`src/rtl/fetch_queue.sv`:
```
`default_nettype none
// ============================================================================
// Module   : fetch_queue
// Purpose  : Instruction-fetch front end: PC generator, in-flight tag pipeline
//            for a fixed-latency instruction memory, and a DEPTH-entry queue.
//            Optional perf counters enabled by defining FETCH_QUEUE_PERF_EN.
// Revision : 1.0 - initial release
// ============================================================================
module fetch_queue #(
  parameter int          LATENCY      = 2,
  parameter int          DEPTH        = 4,
  parameter logic [31:0] RESET_PC     = 32'h0000_0400,
  parameter logic [7:0]  MISALIGN_EXC = 8'h84
) (
  input  logic        clk,
  input  logic        rst,
  input  logic        clk_en,
  input  logic        redirect_int,
  input  logic [31:0] int_vector,
  input  logic        redirect_br,
  input  logic [31:0] br_tgt,
  output logic        mem_req,
  output logic [31:0] mem_addr,
  input  logic [31:0] mem_rdata,
  input  logic [7:0]  mem_exc,
  output logic        out_valid,
  input  logic        out_ready,
  output logic [31:0] out_instr,
  output logic [31:0] out_pc,
  output logic [7:0]  out_exc
`ifdef FETCH_QUEUE_PERF_EN
  ,
  output logic [31:0] perf_fetched,
  output logic [31:0] perf_dropped,
  output logic [31:0] perf_redirects
`endif
);

  localparam int AW = $clog2(DEPTH);
  localparam int CW = AW + 1;
  localparam int SW = CW + 1;

  typedef struct packed {
    logic        vld;
    logic        ep;
    logic [31:0] pc;
    logic        mis;
  } tag_t;

  logic [31:0]   r_pc;
  logic          r_epoch;
  logic [CW-1:0] r_inflight;
  logic [CW-1:0] r_count;
  logic [AW-1:0] r_rptr;
  logic [AW-1:0] r_wptr;
  tag_t          r_pipe [LATENCY];
  logic [31:0]   r_q_instr [DEPTH];
  logic [31:0]   r_q_pc    [DEPTH];
  logic [7:0]    r_q_exc   [DEPTH];

  logic          w_redirect;
  logic [31:0]   w_target;
  logic [SW-1:0] w_sum;
  logic          w_credit;
  tag_t          w_exit;
  tag_t          w_new_tag;
  logic          w_exit_cur;
  logic          w_push;
  logic          w_pop;
  logic [7:0]    w_push_exc;
  logic [CW-1:0] w_count_n;
  logic [CW-1:0] w_after_pop;
  logic [AW-1:0] w_rptr_n;
  logic [31:0]   w_head_instr;
  logic [31:0]   w_head_pc;
  logic [7:0]    w_head_exc;

  assign w_redirect = redirect_int | redirect_br;
  assign w_target   = redirect_int ? int_vector : br_tgt;
  assign mem_addr   = redirect_int ? int_vector : (redirect_br ? br_tgt : r_pc);

  // A redirect flushes queue and tracker this cycle, so it always has credit.
  assign w_sum    = SW'(r_count) + SW'(r_inflight);
  assign w_credit = w_redirect | (w_sum < SW'(DEPTH));
  assign mem_req  = ~rst & clk_en & w_credit;

  assign w_exit     = r_pipe[LATENCY-1];
  assign w_exit_cur = w_exit.vld & (w_exit.ep == r_epoch);
  assign w_push     = w_exit_cur & ~w_redirect;
  assign w_pop      = out_valid & out_ready & ~w_redirect;
  assign w_push_exc = w_exit.mis ? MISALIGN_EXC : mem_exc;

  assign w_new_tag.vld = mem_req;
  assign w_new_tag.ep  = w_redirect ? ~r_epoch : r_epoch;
  assign w_new_tag.pc  = mem_addr;
  assign w_new_tag.mis = |mem_addr[1:0];

  assign w_count_n   = r_count + CW'(w_push) - CW'(w_pop);
  assign w_after_pop = r_count - CW'(w_pop);
  assign w_rptr_n    = r_rptr + AW'(w_pop);

  // Next head comes from the incoming response when nothing else remains.
  always_comb begin
    w_head_instr = r_q_instr[w_rptr_n];
    w_head_pc    = r_q_pc[w_rptr_n];
    w_head_exc   = r_q_exc[w_rptr_n];
    if (w_after_pop == '0) begin
      w_head_instr = mem_rdata;
      w_head_pc    = w_exit.pc;
      w_head_exc   = w_push_exc;
    end
  end

  always_ff @(posedge clk or posedge rst) begin
    if (rst) begin
      r_pc       <= RESET_PC;
      r_epoch    <= 1'b0;
      r_inflight <= '0;
      for (int i = 0; i < LATENCY; i++) r_pipe[i] <= '0;
    end else if (clk_en) begin
      if (mem_req)         r_pc <= mem_addr + 32'd4;
      else if (w_redirect) r_pc <= w_target;

      if (w_redirect) begin
        r_epoch    <= ~r_epoch;
        r_inflight <= CW'(mem_req);
      end else begin
        r_inflight <= r_inflight + CW'(mem_req) - CW'(w_exit_cur);
      end

      r_pipe[0] <= w_new_tag;
      for (int i = 1; i < LATENCY; i++) r_pipe[i] <= r_pipe[i-1];
    end
  end

  always_ff @(posedge clk) begin
    if (clk_en && w_push) begin
      r_q_instr[r_wptr] <= mem_rdata;
      r_q_pc[r_wptr]    <= w_exit.pc;
      r_q_exc[r_wptr]   <= w_push_exc;
    end
  end

  always_ff @(posedge clk or posedge rst) begin
    if (rst) begin
      r_count   <= '0;
      r_rptr    <= '0;
      r_wptr    <= '0;
      out_valid <= 1'b0;
      out_instr <= '0;
      out_pc    <= '0;
      out_exc   <= '0;
    end else if (clk_en) begin
      if (w_redirect) begin
        r_count   <= '0;
        r_rptr    <= '0;
        r_wptr    <= '0;
        out_valid <= 1'b0;
      end else begin
        r_count   <= w_count_n;
        r_rptr    <= w_rptr_n;
        r_wptr    <= r_wptr + AW'(w_push);
        out_valid <= (w_count_n != '0);
        if (w_count_n != '0) begin
          out_instr <= w_head_instr;
          out_pc    <= w_head_pc;
          out_exc   <= w_head_exc;
        end
      end
    end
  end

`ifdef FETCH_QUEUE_PERF_EN
  always_ff @(posedge clk or posedge rst) begin
    if (rst) begin
      perf_fetched   <= '0;
      perf_dropped   <= '0;
      perf_redirects <= '0;
    end else if (clk_en) begin
      perf_fetched   <= perf_fetched + 32'(w_push);
      perf_dropped   <= perf_dropped + 32'(w_exit.vld & ~w_push)
                        + (w_redirect ? 32'(r_count) : 32'd0);
      perf_redirects <= perf_redirects + 32'(w_redirect);
    end
  end
`endif

`ifndef SYNTHESIS
  a_no_overflow: assert property (@(posedge clk) disable iff (rst)
    !(clk_en && w_push && !w_pop && r_count == CW'(DEPTH)));
`endif

endmodule
`default_nettype wire

```
`config.mk`:
```
export PLATFORM = ihp-sg13g2
export DESIGN_NAME = fetch_queue
export DESIGN_NICKNAME = d
export VERILOG_FILES = /design/src/rtl/fetch_queue.sv
export SDC_FILE = /design/constraint.sdc
export NUM_CORES = 1
export LEC_CHECK = 0
export BUFFER_PORTS_ARGS = -buffer_cell sg13g2_buf_4
export CORE_MARGIN = 20
export CORE_UTILIZATION = 45
export CTS_BUF_LIST = sg13g2_buf_8
export DETAILED_ROUTE_END_ITERATION = 7
export PLACE_DENSITY = 0.76
export SLEW_MARGIN = 20
export SYNTH_ARGS = -nofsm -noshare
export SYNTH_HDL_FRONTEND = slang
export SYNTH_SLANG_ARGS = --single-unit
```
`constraint.sdc`:
```
create_clock -name clk -period 12.4 [get_ports clk]
set_input_delay 1.24 -clock clk [delete_from_list [all_inputs] [get_ports clk]]
set_output_delay 1.24 -clock clk [all_outputs]
set_load 0.05 [all_outputs]
```
==> results of run 1 <==
[worst max-delay path, delay by kind of cell]
family	cells	cell delay, ns
simple gates	2	0.25
mux	3	0.55
buf+inv	6	1.95
xor+xnor	1	0.53
[cells in the mapped netlist, types with 3 or more instances]
cell type	count	area share (%)
xnor2_1	27	0.92
buf_16	3	0.32
a22oi_1	10	0.25
mux2_1	504	21
and3_1	6	0.18
buf_1	153	2.6
a21o_1	7	0.21
nor3_2	11	0.42
or2_1	3	0.064
mux4_1	72	6.4
buf_8	41	2.3
a221oi_1	3	0.10
nor3_1	7	0.15
a21oi_1	41	0.87
xor2_1	7	0.24
nor4_1	3	0.077
buf_4	20	0.68
buf_2	46	0.98
nand3_1	7	0.15
o21ai_1	121	2.6
dfrbpq_1	473	54
nand2_1	117	2.0
nor4_2	4	0.20
nor2_1	32	0.54
nand4_1	7	0.18
and2_1	10	0.21
inv_1	22	0.28
nor2b_1	33	0.70
nand2b_1	23	0.49
[through the flow]
step	worst slack (ns)	area, µm²	cells	util (%)	hold WS (ns)
after floorplan	6.414	44740	2106	-	0.2603
after global placement	7.720	46240	2237	49.69	0.2724
after detailed placement	7.696	46240	2237	49.69	0.2752
after CTS	8.084	48180	2320	51.78	0.2846
after global routing	7.971	48180	2320	51.78	0.2993
final	8.095	48180	2320	51.78	0.2814
[sequential cells by signal, summed over array words and instances (netlist names)]
register / flops
r_q_instr: 128
r_q_exc: 32
out_pc: 32
out_valid: 1
r_pc: 32
out_exc: 8
r_pipe: 70
r_count: 3
r_wptr: 2
r_rptr: 2
out_instr: 32
r_inflight: 3
r_q_pc: 128
[how the worst min path moves through the flow]
stage,end,slack [ns]
detailed placement,r_q_exc[3][4],0.28
floorplan,r_pc[0],0.26
finish,r_q_exc[1][3],0.28
global placement,r_q_exc[2][3],0.27
CTS,r_q_exc[3][4],0.28
global route,r_pc[1],0.30
[kinds of logic (layout without fill, tap and decap cells)]
family          Yosys count  after routing  synth area share [%]
buf+inv                 286            500                 7.146
xor+xnor                 34             34                 1.157
mux                     576            576                 27.87
other cells               1            288               0.01701
flops                   473            473                 54.32
simple gates            267            267                 5.475
compound gates          182            182                 4.010
[cells in the final DEF, fill, tap and decap left out, types with 2 or more instances in the layout]
| cell | instances |
|---|---|
| a21o_1 | 7 |
| a21oi_1 | 41 |
| a221oi_1 | 3 |
| a22oi_1 | 10 |
| and2_1 | 10 |
| and3_1 | 6 |
| buf_1 | 179 |
| buf_4 | 215 |
| buf_8 | 82 |
| dfrbpq_1 | 473 |
| inv_1 | 22 |
| mux2_1 | 504 |
| mux4_1 | 72 |
| nand2_1 | 117 |
| nand2b_1 | 23 |
| nand3_1 | 7 |
| nand4_1 | 7 |
| nor2_1 | 32 |
| nor2_2 | 2 |
| nor2b_1 | 33 |
| nor3_1 | 7 |
| nor3_2 | 11 |
| nor4_1 | 3 |
| nor4_2 | 4 |
| o21ai_1 | 121 |
| or2_1 | 3 |
| tiehi | 288 |
| xnor2_1 | 27 |
| xor2_1 | 7 |
[final cells by class]
class                   count  share of cell area (%)
flip-flops and latches    473                   48.09
multi-input cells        1059                   34.10
repair buffers            394                   9.173
tie cells                 288                   4.338
clock buffers              82                   4.014
inverters                  23                  0.2636
clock inverters             1                 0.02259
[per-layer routing]
metal / routed length (µm) / GRT usage [%] / up-vias
Metal5: 0 / 0 / -
Metal4: 871 / 0.01043 / 0
Metal3: 33230 / 12.94 / 142
Metal2: 39970 / 19.35 / 6448
Metal1: - / - / 7477
[power groups by stage]
stage	Sequential [mW]	Clock [mW]	Combinational [mW]
floorplan	2.77	0	0.529
global placement	2.64	0	0.916
detailed placement	2.66	0	0.928
CTS	2.64	0.879	0.932
global route	2.66	0.935	0.983
finish	2.63	0.867	0.918
==> impl_results.md, run 1 <==
- CTS Sinks: 473
- Final HPWL DP: 57.66 mm
- Crit path max fanout: 8
- Sequential power share: between 50% and 60%
- Clk Latency, worst-skew pair: around 0.35 ns
- Final worst path period share: 34.72%
- Nets: 2426
- Syn avg cell area: 23.45 µm²
- Inserted Clock Buffers: 77
- Rel. slew slack: about three fifths
- Post-synthesis sequential area ratio: 54.32%
- CTS max path bufs: 3
- R2R depth: 11
- Netlist cell types: 34
- Most used cell, CP: buf_1
- Die width: around 350 µm
- Synth Flop Type: dfrbpq_1
- DR vias: about 14000
- Final Power: between 4 and 5 mW
- Setup crit end kind: flip-flop
- Routed WL: ~74 mm
- Die outline area: 121000 µm²
- Critical path launch point: redirect_br
- Vias in the first global route: 15440
- Placer congestion estimate: 0.5353
- Worst Skew: 0.008637 ns
- Largest stage delay, worst path: around 0.53 ns
- Clk pwr share: 19.6%
- Hold depth: 2
- Slowest-stage cell, CP: xnor2_1
- Failing checks: fanout limit
- MaxCap Viol Count: 0
- WL/cell: 31.93 µm
- Total grt overflow: 0
- Detailed Routing Iterations Pass 1: 4
- Post-CTS Resized: 0
- H-tree depth: 4
- Critical path, cell by cell: buf_4 > or2_1 > nor2_2 > xnor2_1 > buf_1 > buf_1 > buf_1 > buf_1 > buf_1 > mux4_1 > mux2_1 > mux2_1
- Slew @ Worst Pin: 1.001 ns
- Tot GR Track Use: just under 8%
- Fmax: 232.3 MHz
- Reg clk slew, reported paths: 0.03 ns
- Sw Ratio: 21.75%
- DRC viols: 0
- Fill cells: 4867
- P_leak: 3132 nW
- Sequential cell area: ~23000 µm²
- Worst setup endpoint: out_instr[7]
- Startpoint Class: input port
- IO Count: 216
- Vias/cell: ~6
- Initial core utilization: 45.84%
- # hold bufs at CTS: 0
- WS Path Type: input port to flip-flop
- Synthesis-stage register bit count: 473
- RSZ-0062 raised after global routing: no
- Largest net degree at the start of global routing: 17
- Worst Hold Class: flip-flop to flip-flop
- Endpoints failing setup: 0
- FF-to-FF Start: out_valid
- Iter 0 DRT Violations: 601
- Synth Instances: 1819
- Core area: 93040 µm²
- Final slew viol count: 0
- Total negative slack: 0 ns
- Critical path required time: 12.63 ns
- Count of final hold-check violations: 0
- Warnings, synthesis: 1
- CTS tree: done
- Power per cell area: around 92 nW/µm²
- Post-CTS Setup Repair Bufs: 0
- Fin crit period: approximately 4.3 ns
- Well tap count: 0
- Initial antenna violation count: 0
- Global-route wire length before repair: 113.9 mm
- Psw: slightly below 1 mW
- Row count: 80
- Area occupied by multi-input gates: about 16000 µm²
- Maximum VDD drop: around 1100 µV
- ANT cells: 0
- Post-Syn Area: 42650 µm²
- Port bufs: 215
- R2R Path End: out_instr[7]
- R2r setup slk: 8.84 ns
- Die Span Y: about 350 µm
- Share of cells above drive strength 1: 13.62%
- Internal power component: approximately 3.5 mW
- Gate power share: between 20% and 30%
- Arr. time, crit path: 4.53 ns
- ANT nets after route: 0
- Root Buffer: buf_8
- Pins over their fanout limit: 1
- Status: finished with violations
- Layout area overhead: 12.96%
- Hold Startpoint: r_q_exc[1][3]
Note: power is estimated with default switching activity, not from simulation.
==> run 2: changes to the inputs <==
Settings changed: PLACE_DENSITY 0.76 to 0.78.
Clock period 12.4 ns to 3.8 ns, I/O delays scaled along.
==> impl_results.md, run 2 (same netlist as run 1, synthesis figures left out) <==
- Setup crit end kind: output port
- CTS max path bufs: 3 (unchanged)
- Most frequent cells in the layout: mux2_1 (504), dfrbpq_1 (473), tiehi (288)
- Power per cell area: 297.9 nW/µm² (+230%)
- Die Span Y: 347.9 µm (unchanged)
- ANT nets after route: 0 (unchanged)
- Critical path launch point: redirect_br
- ANT cells: 0 (unchanged)
- DR vias: 14270 (+1.4%)
- Port bufs: 215 (unchanged)
- Placer congestion estimate: 0.5399 (+0.86%)
- CTS Sinks: 473 (unchanged)
- Arr. time, crit path: 2.15 ns (-2.38 ns)
- Fmax: 394.5 MHz
- Largest net degree at the start of global routing: 17 (unchanged)
- Initial antenna violation count: 0 (unchanged)
- Post-CTS Resized: 0 (unchanged)
- Detailed Routing Iterations Pass 1: 4 (unchanged)
- Final worst path period share: 66.70%
- Worst Hold Class: input port to flip-flop
- Sequential cell area: 23170 µm² (unchanged)
- WL/cell: 31.96 µm (+0.10%)
- Slew @ Worst Pin: 0.8091 ns (-0.1922 ns)
- Fill cells: 4877 (+0.21%)
- Die width: 347.9 µm (unchanged)
- Share of cells above drive strength 1: 14.26% (+0.64 points)
- Inserted Clock Buffers: 77 (unchanged)
- Pins over their fanout limit: 1 (unchanged)
- Worst setup margin: 1.265 ns (-6.830 ns)
- Worst Skew: 0.01169 ns (+0.003051 ns)
- Global-route wire length before repair: 113.9 mm (about the same)
- Status: finished with violations
- P_leak: 3125 nW (-0.21%)
- Well tap count: 0 (unchanged)
- Total grt overflow: 0 (unchanged)
- Clk pwr share: 19.6% (about the same)
- Tot GR Track Use: 7.950% (+0.031 points)
- Pre-CTS setup slack: 0.9444 ns (-6.751 ns)
- Initial core utilization: 45.84% (unchanged)
- MaxCap Viol Count: 0 (unchanged)
- Endpoints failing setup: 0 (unchanged)
- Vias/cell: 6.110 (+0.77%)
- WS Path Type: input port to output port
- Internal power component: 11.25 mW (+230%)
- Maximum VDD drop: 4005 µV (+270%)
- Critical path required time: 3.42 ns (-9.21 ns)
- CTS tree: done
- Fin crit period: around 2.5 ns
- Vias in the first global route: 15630 (+1.3%)
- Root Buffer: buf_8
- Row count: 80 (unchanged)
- FF-to-FF Start: out_valid
- Routed WL: 74.63 mm (+0.75%)
- Startpoint Class: input port
- Most used cell, CP: buf_1
- Layout area overhead: 13.31%
- Final slew viol count: 0 (unchanged)
- Rel. slew slack: 67.73% (+7.7 points)
- Psw: 3.146 mW (+230%)
- DRC viols: 0 (unchanged)
- Count of final hold-check violations: 0 (unchanged)
- Failing checks: fanout limit
- Biggest regs: r_q_instr (128), r_q_pc (128), r_pipe (70)
- Largest stage delay, worst path: 0.42 ns (-0.11 ns)
- IO Count: 216 (unchanged)
- Die outline area: 121000 µm² (unchanged)
- Reg clk slew, reported paths: 0.03 ns (about the same)
- Critical path, cell by cell: buf_4 > buf_1 > buf_1 > buf_1 > buf_1 > a21oi_1 > o21ai_1 > buf_4
- Iter 0 DRT Violations: 523 (-13%)
- Gate power share: 20.8% (about the same)
- RSZ-0062 raised after global routing: no
- Crit path max fanout: 8 (unchanged)
- Clk Latency, worst-skew pair: 0.35 ns (about the same)
- Post-CTS Setup Repair Bufs: 0 (unchanged)
- Final HPWL DP: 57.68 mm (about the same)
- Total negative slack: 0 ns (unchanged)
- Core area: 93040 µm² (unchanged)
- Sw Ratio: 21.85% (+0.097 points)
- Sequential power share: 59.6% (about the same)
- Most common cell after layout, fill and taps aside: mux2_1
- Nets: 2439 (+0.54%)
- Hold Startpoint: rst
- # hold bufs at CTS: 0 (unchanged)
- Area occupied by multi-input gates: 16430 µm² (unchanged)
- Slowest-stage cell, CP: o21ai_1
- H-tree depth: 4 (unchanged)
==> run 2: cell types whose count changed in the layout (fill, tap and decap cells not counted) <==
cell,before,now
buf_2,0,12
buf_1,179,177
buf_8,82,83
inv_2,1,5
buf_4,215,216
inv_4,1,0
==> run 2: worst paths after layout <==
path                                       to  slack, ns  depth (start not counted)
min in group asynchronous       r_inflight[1]       0.47                          3
worst max register to register     out_pc[27]       1.50                          8
worst min register to register  r_q_exc[3][7]       0.29                          2
worst max-delay path             mem_addr[26]       1.27                          8
worst min-delay path            r_inflight[0]       0.21                          2
max in group asynchronous          r_pipe[28]       2.08                          8
==> run 2: layout make-up <==
type | count | area share [%]
Clock buffer | 81 | 3.953
Clock inverter | 4 | 0.05631
Inverter | 23 | 0.2665
Multi-Input combinational cell | 1059 | 33.99
Sequential cell | 473 | 47.94
Tie cell | 288 | 4.325
Timing Repair Buffer | 407 | 9.468
==> run 2: layer usage <==
metal,global-route usage (%),vias to the layer above,wire [µm]
Metal5,0,-,5
Metal4,0.07298,2,1158
Metal3,13.20,176,33920
Metal2,19.10,6580,39540
Metal1,-,7509,-
==> run 2: power by group through the flow <==
stage	clock network, mW	logic (mW)	registers, mW
after global placement	0	2.99	8.63
after detailed placement	0	3.02	8.66
after floorplan	0	1.73	9.03
final	2.83	2.99	8.58
after global routing	3.06	3.21	8.68
after CTS	2.87	3.04	8.60
==> run 2: metrics by stage <==
step	std cells	hold slack, ns	cell area, µm²	util, %	total power [mW]
global route	2335	0.1479	48330	51.95	14.94
detailed placement	2250	0.2752	46390	49.86	11.69
finish	2335	0.2099	48330	51.95	14.40
global placement	2250	0.2717	46390	49.86	11.61
floorplan	2106	0.2603	44740	-	10.75
CTS	2335	0.1676	48330	51.95	14.51
==> run 2: critical path, delay by kind of cell <==
| kind | cells | cell delay, ns |
|---|---|---|
| buffers and inverters | 6 | 1.23 |
| AO/OA/AOI/OAI | 2 | 0.53 |
